## src/rtl/demux_1x2_buffered_if.sv

```systemverilog
`default_nettype none
// +----------------------------------------------------------------------+
// | demux_1x2_buffered_if                                                |
// | Stream bundle for the buffered 1-to-2 demultiplexer: one producer    |
// | side and two consumer channels, each with valid/ready handshakes.    |
// | Revision: 1.0                                                        |
// +----------------------------------------------------------------------+
interface demux_1x2_buffered_if #(
    parameter int WIDTH = 8
);
    logic [WIDTH-1:0] in_data;
    logic             in_valid;
    logic             in_ready;
    logic             sel;
    logic             auto_mode;
    logic [WIDTH-1:0] out_0_data;
    logic             out_0_valid;
    logic             out_0_ready;
    logic [WIDTH-1:0] out_1_data;
    logic             out_1_valid;
    logic             out_1_ready;

    // Environment side: producer plus both consumers.
    modport master (
        output in_data, in_valid, sel, auto_mode, out_0_ready, out_1_ready,
        input  in_ready, out_0_data, out_0_valid, out_1_data, out_1_valid
    );

    // Demultiplexer side.
    modport slave (
        input  in_data, in_valid, sel, auto_mode, out_0_ready, out_1_ready,
        output in_ready, out_0_data, out_0_valid, out_1_data, out_1_valid
    );
endinterface
`default_nettype wire

```

## src/rtl/demux_1x2_buffered.sv

```systemverilog
`default_nettype none
// +----------------------------------------------------------------------+
// | demux_1x2_buffered                                                   |
// | Steers each accepted input beat into one of two 2-entry FIFOs,       |
// | chosen by sel or by an alternating pointer in auto mode. Counts      |
// | input stall cycles in a saturating 8-bit counter.                    |
// | Revision: 1.0                                                        |
// +----------------------------------------------------------------------+
module demux_1x2_buffered #(
    parameter int WIDTH = 8
) (
    input  wire logic             clk,
    input  wire logic             rst_n,
    demux_1x2_buffered_if.slave   bus,
    output logic [7:0]            drop_cnt
);
    localparam logic [1:0] C_FULL = 2'd2;

    logic [WIDTH-1:0] mem    [2][2];
    logic [1:0]       cnt    [2];
    logic             rd_ptr [2];
    logic             wr_ptr [2];
    logic             rr_ptr;

    logic             tgt;
    logic             in_ready_w;
    logic             accept;
    logic             push   [2];
    logic             pop    [2];
    logic             out_rdy[2];

    // Target selection, acceptance and per-channel push/pop strobes.
    // A full target refuses input even if it is popped this cycle.
    always_comb begin
        tgt        = bus.auto_mode ? rr_ptr : bus.sel;
        in_ready_w = (cnt[tgt] != C_FULL);
        accept     = bus.in_valid && in_ready_w;
        out_rdy[0] = bus.out_0_ready;
        out_rdy[1] = bus.out_1_ready;
        push[0]    = accept && !tgt;
        push[1]    = accept &&  tgt;
        for (int k = 0; k < 2; k++) begin
            pop[k] = (cnt[k] != 2'd0) && out_rdy[k];
        end
    end

    assign bus.in_ready    = in_ready_w;
    assign bus.out_0_valid = (cnt[0] != 2'd0);
    assign bus.out_1_valid = (cnt[1] != 2'd0);
    assign bus.out_0_data  = mem[0][rd_ptr[0]];
    assign bus.out_1_data  = mem[1][rd_ptr[1]];

    // Per-channel FIFO storage, pointers and occupancy.
    always_ff @(posedge clk or negedge rst_n) begin
        if (!rst_n) begin
            for (int k = 0; k < 2; k++) begin
                for (int e = 0; e < 2; e++) begin
                    mem[k][e] <= '0;
                end
                cnt[k]    <= 2'd0;
                rd_ptr[k] <= 1'b0;
                wr_ptr[k] <= 1'b0;
            end
        end else begin
            for (int k = 0; k < 2; k++) begin
                if (push[k]) begin
                    mem[k][wr_ptr[k]] <= bus.in_data;
                    wr_ptr[k]         <= ~wr_ptr[k];
                end
                if (pop[k]) begin
                    rd_ptr[k] <= ~rd_ptr[k];
                end
                if (push[k] && !pop[k]) begin
                    cnt[k] <= cnt[k] + 2'd1;
                end else if (!push[k] && pop[k]) begin
                    cnt[k] <= cnt[k] - 2'd1;
                end
            end
        end
    end

    // Alternating pointer advances only on beats accepted in auto mode.
    always_ff @(posedge clk or negedge rst_n) begin
        if (!rst_n) begin
            rr_ptr <= 1'b0;
        end else if (accept && bus.auto_mode) begin
            rr_ptr <= ~rr_ptr;
        end
    end

    // Saturating count of cycles where the producer was stalled.
    always_ff @(posedge clk or negedge rst_n) begin
        if (!rst_n) begin
            drop_cnt <= 8'd0;
        end else if (bus.in_valid && !in_ready_w && (drop_cnt != 8'hFF)) begin
            drop_cnt <= drop_cnt + 8'd1;
        end
    end
endmodule
`default_nettype wire

```

## src/flat_wrapper.sv

```systemverilog
// flat-port wrapper written by rule: the top's interface ports become plain ports
module demux_1x2_buffered_flat 
#(
    parameter int WIDTH = 8
)
  (clk, rst_n, drop_cnt, bus_in_data, bus_in_valid, bus_sel, bus_auto_mode, bus_out_0_ready, bus_out_1_ready, bus_in_ready, bus_out_0_data, bus_out_0_valid, bus_out_1_data, bus_out_1_valid);
  demux_1x2_buffered_if #(.WIDTH(WIDTH)) bus_i ();
  input  wire logic clk;
  input  wire logic rst_n;
  output logic [7:0] drop_cnt;
  input wire logic [$bits(bus_i.in_data)-1:0] bus_in_data;
  input wire logic [$bits(bus_i.in_valid)-1:0] bus_in_valid;
  input wire logic [$bits(bus_i.sel)-1:0] bus_sel;
  input wire logic [$bits(bus_i.auto_mode)-1:0] bus_auto_mode;
  input wire logic [$bits(bus_i.out_0_ready)-1:0] bus_out_0_ready;
  input wire logic [$bits(bus_i.out_1_ready)-1:0] bus_out_1_ready;
  output wire logic [$bits(bus_i.in_ready)-1:0] bus_in_ready;
  output wire logic [$bits(bus_i.out_0_data)-1:0] bus_out_0_data;
  output wire logic [$bits(bus_i.out_0_valid)-1:0] bus_out_0_valid;
  output wire logic [$bits(bus_i.out_1_data)-1:0] bus_out_1_data;
  output wire logic [$bits(bus_i.out_1_valid)-1:0] bus_out_1_valid;
  assign bus_i.in_data = bus_in_data;
  assign bus_i.in_valid = bus_in_valid;
  assign bus_i.sel = bus_sel;
  assign bus_i.auto_mode = bus_auto_mode;
  assign bus_i.out_0_ready = bus_out_0_ready;
  assign bus_i.out_1_ready = bus_out_1_ready;
  assign bus_in_ready = bus_i.in_ready;
  assign bus_out_0_data = bus_i.out_0_data;
  assign bus_out_0_valid = bus_i.out_0_valid;
  assign bus_out_1_data = bus_i.out_1_data;
  assign bus_out_1_valid = bus_i.out_1_valid;
  demux_1x2_buffered #(.WIDTH(WIDTH)) u_core (.clk(clk), .rst_n(rst_n), .bus(bus_i), .drop_cnt(drop_cnt));
endmodule
```

## config.mk

```make
export PLATFORM = ihp-sg13g2
export DESIGN_NAME = demux_1x2_buffered_flat
export DESIGN_NICKNAME = d
export VERILOG_FILES = /design/src/rtl/demux_1x2_buffered_if.sv /design/src/rtl/demux_1x2_buffered.sv /design/src/flat_wrapper.sv
export SDC_FILE = /design/constraint.sdc
export NUM_CORES = 1
export LEC_CHECK = 0
export BUFFER_PORTS_ARGS = -buffer_cell sg13g2_buf_2
export CORE_MARGIN = 20
export CORE_UTILIZATION = 57
export CTS_BUF_LIST = sg13g2_buf_8
export DETAILED_ROUTE_END_ITERATION = 7
export GPL_TIMING_DRIVEN = 0
export PLACE_DENSITY = 0.85
export SLEW_MARGIN = 10
export SYNTH_ARGS = -nofsm -noshare
export SYNTH_HDL_FRONTEND = slang
export SYNTH_SLANG_ARGS = --single-unit
export TNS_END_PERCENT = 20
```

## constraint.sdc

```tcl
create_clock -name clk -period 1.4 [get_ports clk]
set_input_delay 0.35 -clock clk [delete_from_list [all_inputs] [get_ports clk]]
set_output_delay 0.35 -clock clk [all_outputs]
set_load 0.01 [all_outputs]
```

==> key figures, run 1 <==
Floorplan
  • Site Rows: 21
  • Total die area: 0.0156 mm2
  • Top-Level Pins: 42
  • Die Ht: between 100 and 150 um
  • Starting Density: 0.614
  • Die Wd: 125 um
  • Core ar.: between 0.006 and 0.007 mm2
  • Tap Cells: 0

Global route
  • Tot GR Track Use: 0.0652
  • Largest net degree at the start of global routing: 9
  • Grt ovf: 0
  • Vias in the first global route: 1700
  • Initial antenna violation count: 0
  • First-pass GRT wire length: ~11 mm

STA
  • Hold Fails Final Rpt: 0
  • Worst slew pin tran: about 0.24 ns
  • Max-fanout violation count: 0
  • Slew Limit Fails: 0
  • Setup TNS: 0 ns
  • Tmin final: 1.29 ns
  • Max_slew headroom: 0.905
  • Final period util: 0.920
  • WHS: roughly 0.28 ns
  • Clk_skew: 0.00271 ns
  • Final setup vio count: 0
  • Max Freq: 777 MHz
  • RSZ-0062 raised after global routing: false

Logic synthesis
  • Syn nets: 191
  • Post-Syn Area: between 0.004 and 0.005 mm2
  • Synth warn: 1
  • Synth cell count leaders: mux2_1 (50), dfrbpq_1 (49), xnor2_1 (8)
  • Top-count cell post-synth: mux2_1
  • Netlist cell types: 26
  • Mapped Cells: ~180
  • Top cells by area, synth: dfrbpq_1 (58%), mux2_1 (22%), xnor2_1 (2.8%), mux2_2 (1.5%), buf_8 (1.1%)
  • Post-synthesis sequential area ratio: 0.583
  • Top cell type's share of synthesized area: 0.583
  • Top FF cell, synth: dfrbpq_1
  • Register bit total from synthesis: 49
  • Synth Area per Inst: about 23 um2
  • Yosys top cell by area: dfrbpq_1

Clocking
  • Total CTS buffers: 9
  • Clock root buffer: buf_8
  • Post-CTS Hold Buffers: 0
  • Worst-path clk slew: 0.03 ns
  • Clock Latency Late Sink: 0.17 ns
  • Htree depth: 3
  • Post-CTS setup buffer count: 0
  • CTS max path bufs: 2
  • # clock sinks: 49
  • CTS tree: done

Worst setup path
  • Critical path capture point type: output port
  • CP arrival: 0.94 ns
  • Crit-path slowest cell: mux2_1
  • Worst-path cell chain: buf_1 -> buf_2 -> mux2_1 -> buf_2
  • Max incr delay on CP: 0.20 ns
  • Worst path most repeated cell: buf_2
  • Crit path kind: reg2out
  • Origin of the critical flop-to-flop path: u_core.rr_ptr$_DFFE_PN0P_
  • CP Max Fanout: 8
  • R2R depth: 5
  • R2R Setup Slk: 0.27 ns
  • Critical R2R Capture: u_core.mem[30]$_DFFE_PN0P_
  • Startpoint Class: flip-flop
  • Required @ worst endpoint: 1.05 ns

Final layout
  • Fin nets: 254
  • Layout Area Growth over Synthesis: 17.1%
  • Final Cell Area: 0.00483 mm2
  • Fillcell total: 285
  • # diodes: 0
  • Share of layout cells above drive strength 1: 0.250
  • Fin cells: 244

Status
  • Status: finished clean

Min path
  • Hold Path Depth: 1
  • Hold Path Class: reg2reg
  • Hold path start: u_core.rr_ptr$_DFFE_PN0P_
  • Hold path endpoint: u_core.rr_ptr$_DFFE_PN0P_

Routing
  • DR WL Metal3: between 2 and 3 mm
  • Total wire length: 7.01 mm
  • Metal2 WL: 3.99 mm
  • Initial DRC count: 55
  • Via Count: 1522
  • Vias/cell: 6.24
  • Metal4 wire len: around 73 um
  • First-pass detailed-route iteration total: 4
  • Antenna viol nets, final: 0
  • DR WL/cell: 28.7 um
  • Drt drc: 0

Power and ir drop
  • Tot Pwr: 5540 uW
  • Peak supply drop: between 7 and 8 mV
  • LEAKAGE: 0.154 uW
  • Pwr/cell area: 1150 mW/mm2

Placed design
  • Placed cells: 228
  • DP Wirelength: around 5.5 mm
  • Buffers on Ports: 41
  • Gp weighted congestion: about 0.50
  • Area post-placement: 0.00457 mm2

Run
  • Max cap viols: 0
[layout by cell type (no fill, tap or decap)]
cell type and count:
nand4_1 4, nand2b_1 5, nor2b_1 3, mux2_2 3, buf_2 44, and2_1 1
mux2_1 50, nand2_2 1, o21ai_1 5, or2_1 2, nand3_1 4, buf_8 11
buf_1 11, nor3_1 3, nand2_1 5, nor3_2 1, xor2_1 3, nor2_1 6
a21o_1 2, nand3b_1 2, dfrbpq_1 49, a21oi_1 4, inv_1 14, xnor2_1 8
and3_1 2, nor2b_2 1
[where the power goes]
part / internal [uW] / total [uW] / switching, uW
Combinational: 985 / 1650 / 668
Sequential: 2780 / 3050 / 269
Clock: 488 / 832 / 344
Total: 4250 / 5540 / 1280
[critical path, delay by kind of cell, from the launching register on]
family / cells / cell delay [ns]
buffers and inverters: 3 / 0.39
DFF: 1 / 0.17
muxes: 1 / 0.20
[sequential cells by signal, indices dropped and copies added (netlist names)]
register	flops
u_core.rd_ptr	2
u_core.wr_ptr	2
u_core.rr_ptr	1
u_core.cnt	4
u_core.drop_cnt	8
u_core.mem	32
[routing by layer]
metal | global-route usage | share of wire
Metal5 | 0 | 0
Metal4 | 0.000600 | 0.010
Metal3 | 0.0975 | 0.42
Metal2 | 0.172 | 0.57
[metrics by stage]
stage | util | worst slack [ns]
global placement | 0.670 | 0.0518
CTS | 0.719 | 0.0404
detailed placement | 0.682 | 0.00298
finish | 0.720 | 0.112
floorplan | - | 0.183
global route | 0.720 | 0.0487
[logic make-up after synthesis]
logic type,after synthesis,synth area share
multiplexers,53,0.235
flip-flops,49,0.583
AND/OR/NAND/NOR,40,0.0916
buffers and inverters,12,0.0264
AO/OA/AOI/OAI,11,0.0260
XOR/XNOR,11,0.0387
[area by class of cell]
cell class / count / area, um2 / area share
Clock buffer: 9 / 212 / 0.0440
Clock inverter: 7 / 38.1 / 0.00789
Sequential cell: 49 / 2400 / 0.497
Multi-Input combinational cell: 115 / 1610 / 0.334
Timing Repair Buffer: 52 / 455 / 0.0944
Inverter: 7 / 38.1 / 0.00789
Buffer: 5 / 70.8 / 0.0147
[worst max path at each step]
stage | from | end | slack [ns]
detailed placement | bus_auto_mode | u_core.mem[30]$_DFFE_PN0P_ | 0.003
global route | u_core.rd_ptr[1]$_DFFE_PN0P_ | bus_out_0_data[7] | 0.05
floorplan | bus_auto_mode | u_core.mem[24]$_DFFE_PN0P_ | 0.18
CTS | u_core.rd_ptr[0]$_DFFE_PN0P_ | bus_out_1_data[7] | 0.04
finish | u_core.rd_ptr[1]$_DFFE_PN0P_ | bus_out_0_data[7] | 0.11
global placement | bus_auto_mode | u_core.mem[29]$_DFFE_PN0P_ | 0.05
[repair_timing]
item                                    CTS  global route
endpoints found under the hold margin     0             0
resized for setup                         1             1
endpoints found under the setup margin    1             2
pin swaps                                 0             0
(Power assumes the default switching activity.)
==> inputs of run 2 (changes only) <==
Settings changed: CELL_PAD_IN_SITES_DETAIL_PLACEMENT from default to 1, CELL_PAD_IN_SITES_GLOBAL_PLACEMENT from default to 2, CORE_UTILIZATION 57 to 41.
==> run 2 against run 1 <==
Compared with the run above: critical path depth is the same; sequential cell count is the same; clock skew shrank 0.0010 ns; sequential share of layout area grew 0.075 points; register-to-register slack is essentially flat; combinational power is essentially flat; routed wire length grew 2.8%; clock-buffer cell count is the same; first-iteration DRC count shrank 24%; core utilization shrank 21 points; clock power grew 1%; critical path type unchanged; largest power group unchanged.
==> key figures, run 2 (same netlist as run 1, synthesis figures left out) <==
Min path
  • Hold Path Class: reg2reg (unchanged)
  • Hold path start: u_core.rr_ptr$_DFFE_PN0P_ (unchanged)
  • Hold path endpoint: u_core.rr_ptr$_DFFE_PN0P_ (unchanged)
  • Hold Path Depth: 1 (unchanged)

STA
  • Final setup vio count: 0 (unchanged)
  • Clk_skew: 0.00171 ns (was 0.00271 ns)
  • Max Freq: 777 MHz (about the same)
  • Hold Fails Final Rpt: 0 (unchanged)
  • Worst slew pin tran: 0.227 ns (was 0.238 ns)
  • Tmin final: 1.29 ns (about the same)
  • Slew Limit Fails: 0 (unchanged)
  • Max-fanout violation count: 0 (unchanged)
  • Final period util: 0.919 (was 0.920)
  • WHS: 0.279 ns (was 0.278 ns)
  • RSZ-0062 raised after global routing: false (unchanged)
  • Max_slew headroom: 0.910 (was 0.905)

Worst setup path
  • Required @ worst endpoint: 1.05 ns (about the same)
  • Crit path kind: reg2out (unchanged)
  • R2R depth: 5 (unchanged)
  • CP Max Fanout: 8 (unchanged)
  • Startpoint Class: flip-flop (unchanged)
  • CP arrival: 0.94 ns (about the same)
  • Worst path most repeated cell: buf_2 (unchanged)
  • Origin of the critical flop-to-flop path: u_core.rr_ptr$_DFFE_PN0P_ (unchanged)
  • Max incr delay on CP: 0.20 ns (about the same)
  • Worst setup path startpoint: u_core.rd_ptr[0]$_DFFE_PN0P_ (was u_core.rd_ptr[1]$_DFFE_PN0P_)
  • Critical path capture point type: output port (unchanged)
  • R2R Setup Slk: 0.27 ns (about the same)
  • Worst-path cell chain: buf_1 -> buf_2 -> mux2_1 -> buf_2 (unchanged)
  • Crit-path slowest cell: mux2_1 (unchanged)
  • Critical R2R Capture: u_core.mem[24]$_DFFE_PN0P_ (was u_core.mem[30]$_DFFE_PN0P_)

Routing
  • Via Count: 1429 (was 1522)
  • Total wire length: 7.21 mm (was 7.01 mm)
  • Initial DRC count: 42 (was 55)
  • First-pass detailed-route iteration total: 4 (unchanged)
  • Antenna viol nets, final: 0 (unchanged)
  • Vias/cell: 5.88 (was 6.24)
  • DR WL/cell: 29.7 um (was 28.7 um)
  • Drt drc: 0 (unchanged)

Final layout
  • Layout Area Growth over Synthesis: 17.0% (was 17.1%)
  • # diodes: 0 (unchanged)
  • Fin cells: 243 (was 244)
  • Commonest non-fill, non-tap cell in the layout: mux2_1 (unchanged)
  • Top reg by flops: u_core.mem (unchanged)
  • Fillcell total: 586 (was 285)
  • Fin nets: 253 (was 254)
  • Regs by FF count: u_core.mem x32, u_core.drop_cnt x8, u_core.cnt x4 (unchanged)
  • Max reg flops: 32 (unchanged)
  • Most frequent cells in the layout: mux2_1 (50), dfrbpq_1 (49), buf_2 (44) (unchanged)
  • Share of layout cells above drive strength 1: 0.251 (was 0.250)

Clocking
  • Post-CTS Hold Buffers: 0 (unchanged)
  • Clock Latency Late Sink: 0.17 ns (about the same)
  • CTS max path bufs: 2 (unchanged)
  • # clock sinks: 49 (unchanged)
  • CTS tree: done (unchanged)
  • Htree depth: 3 (unchanged)
  • Post-CTS setup buffer count: 0 (unchanged)
  • Total CTS buffers: 9 (unchanged)
  • Worst-path clk slew: 0.03 ns (about the same)
  • Clock root buffer: buf_8 (unchanged)

Global route
  • First-pass GRT wire length: 11.3 mm (was 11.2 mm)
  • Metal4 Use GR: 0 (was 0.000600)
  • Grt peak-use layer: Metal2 (unchanged)
  • Grt ovf: 0 (unchanged)
  • Largest net degree at the start of global routing: 9 (unchanged)
  • Vias in the first global route: 1676 (was 1700)
  • Initial antenna violation count: 0 (unchanged)
  • Tot GR Track Use: 0.0536 (was 0.0652)
  • Grt Metal3 use: 0.0846 (was 0.0975)
  • GR Layer Usage Metal2: 0.136 (was 0.172)

Power and ir drop
  • Pwr/cell area: 1150 mW/mm2 (about the same)
  • Tot Pwr: 5530 uW (was 5540 uW)
  • LEAKAGE: 0.299 uW (was 0.154 uW)
  • Peak supply drop: 7.05 mV (was 7.02 mV)

Floorplan
  • Top-Level Pins: 42 (unchanged)
  • Die Wd: 140 um (was 125 um)
  • Tap Cells: 0 (unchanged)
  • Total die area: 0.0197 mm2 (was 0.0156 mm2)
  • Die Ht: 140 um (was 125 um)
  • Core ar.: 0.00943 mm2 (was 0.00671 mm2)
  • Starting Density: 0.437 (was 0.614)
  • Site Rows: 25 (was 21)

Placed design
  • Placed cells: 227 (was 228)
  • Gp weighted congestion: 0.513 (was 0.504)
  • DP Wirelength: 5.42 mm (was 5.52 mm)
  • Buffers on Ports: 41 (unchanged)

Status
  • Status: finished clean (unchanged)

Run
  • Max cap viols: 0 (unchanged)
[run 2: cell types whose count changed in the layout (fill, tap and decap cells not counted), sizes merged]
cell,delta
buf,-1
[run 2: per-stage QoR]
| stage | instance area, um2 | utilization | setup slack [ns] | TNS (ns) |
|---|---|---|---|---|
| after detailed placement | 4570 | 0.484 | -0.0156 | -0.0840 |
| after floorplan | 4120 | - | 0.183 | 0 |
| after global placement | 4490 | 0.476 | 0.0240 | 0 |
| after global routing | 4820 | 0.511 | 0.0459 | 0 |
| after CTS | 4820 | 0.511 | 0.0304 | 0 |
| final | 4820 | 0.511 | 0.113 | 0 |
[run 2: worst max path at each step]
stage / end / slack, ns
detailed placement: u_core.mem[24]$_DFFE_PN0P_ / -0.02
CTS: bus_out_0_data[1] / 0.03
global placement: u_core.mem[28]$_DFFE_PN0P_ / 0.02
finish: bus_out_1_data[6] / 0.11
global route: bus_out_1_data[7] / 0.05
floorplan: u_core.mem[24]$_DFFE_PN0P_ / 0.18
[run 2: layer usage]
| layer | vias to the layer above | wire [um] |
|---|---|---|
| Metal1 | 784 | - |
| Metal3 | 2 | 3220 |
| Metal2 | 643 | 3940 |
| Metal5 | - | 0 |
| Metal4 | 0 | 45 |
[run 2: repair_timing]
item | CTS | global route
pin swaps | 0 | 0
hold endpoints to repair | 0 | 0
endpoints found under the setup margin | 4 | 7
resized for setup | 1 | 1
[run 2: final cells by class]
cell class / instances / area, um2 / area share
Buffer: 5 / 70.8 / 0.0147
Inverter: 7 / 38.1 / 0.00791
Timing Repair Buffer: 51 / 448 / 0.0930
Multi-Input combinational cell: 115 / 1610 / 0.334
Sequential cell: 49 / 2400 / 0.498
Clock inverter: 7 / 38.1 / 0.00791
Clock buffer: 9 / 212 / 0.0441
[run 2: worst max-delay path, delay by kind of cell (launching register included)]
family,cells,cell delay (ns)
mux,1,0.20
buf+inv,3,0.39
flops,1,0.17
[run 2: where the power goes]
| part | switching [uW] | internal (uW) |
|---|---|---|
| Sequential | 267 | 2780 |
| Clock | 352 | 488 |
| Combinational | 655 | 984 |
==> inputs of run 3 (changes only) <==
Settings changed: PLACE_DENSITY 0.85 to 0.93.
==> run 3 against run 2 <==
Compared with the run above: maximum frequency is 2.7% higher; critical path depth is the same; total power shrank 0.26%; sequential power about the same; via count increased by 1.3%; combinational power barely moved; clock skew is essentially flat.
==> key figures, run 3 (same netlist as run 1, synthesis figures left out) <==
Routing
  • Antenna viol nets, final: 0 (unchanged)
  • DR WL/cell: 28.7 um (was 29.7 um)
  • First-pass detailed-route iteration total: 4 (unchanged)
  • Total wire length: 6.96 mm (was 7.21 mm)
  • Vias/cell: 5.96 (was 5.88)
  • Metal4 wire len: 8 um (was 45 um)
  • Drt drc: 0 (unchanged)
  • Metal2 WL: 4.12 mm (was 3.94 mm)
  • Initial DRC count: 60 (was 42)
  • DR WL Metal3: 2.84 mm (was 3.22 mm)
  • Via Count: 1448 (was 1429)

Worst setup path
  • Worst-path cell chain: buf_1 -> buf_2 -> mux2_1 -> buf_2 (unchanged)
  • Crit path kind: reg2out (unchanged)
  • CP arrival: 0.90 ns (was 0.94 ns)
  • Startpoint Class: flip-flop (unchanged)
  • Required @ worst endpoint: 1.05 ns (about the same)
  • CP Max Fanout: 8 (unchanged)
  • Worst path most repeated cell: buf_2 (unchanged)
  • Critical path capture point type: output port (unchanged)
  • Crit-path slowest cell: mux2_1 (unchanged)
  • Max incr delay on CP: 0.21 ns (was 0.20 ns)

Final layout
  • Layout Area Growth over Synthesis: 17.0% (unchanged)
  • Fin cells: 243 (unchanged)
  • Max reg flops: 32 (unchanged)
  • # diodes: 0 (unchanged)
  • Regs by FF count: u_core.mem x32, u_core.drop_cnt x8, u_core.cnt x4 (unchanged)
  • Fillcell total: 589 (was 586)
  • Share of layout cells above drive strength 1: 0.251 (unchanged)
  • Most frequent cells in the layout: mux2_1 (50), dfrbpq_1 (49), buf_2 (44) (unchanged)
  • Top reg by flops: u_core.mem (unchanged)
  • Fin nets: 253 (unchanged)
  • Commonest non-fill, non-tap cell in the layout: mux2_1 (unchanged)

STA
  • Clk_skew: 0.00192 ns (was 0.00171 ns)
  • Slew Limit Fails: 0 (unchanged)
  • Max-fanout violation count: 0 (unchanged)
  • WHS: 0.281 ns (was 0.279 ns)
  • RSZ-0062 raised after global routing: false (unchanged)
  • Final setup vio count: 0 (unchanged)
  • Final period util: 0.895 (was 0.919)
  • Tmin final: 1.25 ns (was 1.29 ns)
  • Hold Fails Final Rpt: 0 (unchanged)
  • Max Freq: 798 MHz (was 777 MHz)
  • Worst slew pin tran: 0.240 ns (was 0.227 ns)
  • Max_slew headroom: 0.904 (was 0.910)

Clocking
  • CTS tree: done (unchanged)
  • Post-CTS setup buffer count: 0 (unchanged)
  • Post-CTS Hold Buffers: 0 (unchanged)
  • CTS max path bufs: 2 (unchanged)
  • Worst-path clk slew: 0.03 ns (about the same)
  • Clock root buffer: buf_8 (unchanged)
  • # clock sinks: 49 (unchanged)
  • Clock Latency Late Sink: 0.17 ns (about the same)
  • Total CTS buffers: 9 (unchanged)
  • Htree depth: 3 (unchanged)

Global route
  • Tot GR Track Use: 0.0503 (was 0.0536)
  • Vias in the first global route: 1657 (was 1676)
  • GR Layer Usage Metal2: 0.133 (was 0.136)
  • Largest net degree at the start of global routing: 9 (unchanged)
  • Grt Metal3 use: 0.0758 (was 0.0846)
  • Grt peak-use layer: Metal2 (unchanged)
  • Grt ovf: 0 (unchanged)
  • Initial antenna violation count: 0 (unchanged)
  • First-pass GRT wire length: 10.9 mm (was 11.3 mm)
  • Metal4 Use GR: 0 (unchanged)

Floorplan
  • Die Ht: 140 um (unchanged)
  • Top-Level Pins: 42 (unchanged)
  • Total die area: 0.0197 mm2 (unchanged)
  • Core ar.: 0.00943 mm2 (unchanged)
  • Site Rows: 25 (unchanged)
  • Starting Density: 0.437 (unchanged)
  • Tap Cells: 0 (unchanged)
  • Die Wd: 140 um (unchanged)

Status
  • Status: finished clean (unchanged)

Power and ir drop
  • Pwr/cell area: 1140 mW/mm2 (was 1150 mW/mm2)
  • Switching share of power: 0.228 (was 0.230)
  • LEAKAGE: 0.299 uW (unchanged)
  • Reg power frac: 0.552 (about the same)
  • Clock share of power: 0.151 (was 0.152)
  • Net Switching: 1260 uW (was 1270 uW)
  • Cell-internal power: 4250 uW (about the same)
  • Logic pwr share: 0.296 (about the same)
  • Peak supply drop: 11.2 mV (was 7.05 mV)

Placed design
  • DP Wirelength: 5.33 mm (was 5.42 mm)
  • Gp weighted congestion: 0.486 (was 0.513)
  • Buffers on Ports: 41 (unchanged)
  • Placed cells: 227 (unchanged)

Run
  • Max cap viols: 0 (unchanged)

Min path
  • Hold Path Class: reg2reg (unchanged)
-- run 3: cell counts in the layout (fill, tap and decap cells not counted) --
Identical to the previous run, type by type.
-- run 3: area by class of cell --
class / instances / area, um2 / share of cell area
Sequential cell: 49 / 2400 / 0.498
Buffer: 5 / 70.8 / 0.0147
Clock buffer: 9 / 212 / 0.0441
Clock inverter: 7 / 38.1 / 0.00791
Timing Repair Buffer: 51 / 448 / 0.0930
Inverter: 7 / 38.1 / 0.00791
Multi-Input combinational cell: 115 / 1610 / 0.334
-- run 3: through the flow --
| step | util | setup TNS, ns | cell area [um2] | total power (uW) | setup WS, ns |
|---|---|---|---|---|---|
| after CTS | 0.510 | 0 | 4820 | 5580 | 0.00857 |
| after detailed placement | 0.484 | -0.264 | 4570 | 4730 | -0.0396 |
| after floorplan | - | 0 | 4120 | 4080 | 0.183 |
| after global routing | 0.511 | 0 | 4820 | 5770 | 0.0811 |
| after global placement | 0.476 | 0 | 4490 | 4650 | 0.0200 |
| final | 0.511 | 0 | 4820 | 5510 | 0.147 |
-- run 3: repair_timing --
item | 4_1_cts | 5_1_grt
setup endpoints to repair | 0 | 9
endpoints found under the hold margin | 0 | 0
gates resized for setup | 0 | 2
-- run 3: power by group through the flow --
stage | clock network [uW] | registers, uW | logic (uW)
2_1_floorplan | 0 | 2990 | 1090
3_3_place_gp | 0 | 3040 | 1610
3_5_place_dp | 0 | 3070 | 1660
4_1_cts | 854 | 3050 | 1670
5_1_grt | 904 | 3090 | 1780
6_report | 835 | 3040 | 1630
-- run 3: worst paths after layout --
path	start	endpoint	slack, ns	cells after the start
worst max-delay path	u_core.rd_ptr[1]$_DFFE_PN0P_	bus_out_0_data[4]	0.15	4
worst min-delay path	u_core.rr_ptr$_DFFE_PN0P_	u_core.rr_ptr$_DFFE_PN0P_	0.28	1
worst max register to register	u_core.rr_ptr$_DFFE_PN0P_	u_core.mem[27]$_DFFE_PN0P_	0.26	5
worst min register to register	u_core.rr_ptr$_DFFE_PN0P_	u_core.rr_ptr$_DFFE_PN0P_	0.28	1
max in group asynchronous	rst_n	u_core.mem[13]$_DFFE_PN0P_	0.57	3
min in group asynchronous	rst_n	u_core.rd_ptr[0]$_DFFE_PN0P_	0.52	2
-- run 3: critical path: cells and delay by family, from the launching register on --
family	cells	cell delay, ns
buffers and inverters	3	0.35
multiplexers	1	0.21
flip-flops	1	0.17
-- run 3: per-layer routing --
metal | vias to the layer above | part of all wire
Metal2 | 657 | 0.59
Metal1 | 785 | -
Metal3 | 6 | 0.41
Metal4 | 0 | 0.0011
Metal5 | - | 0
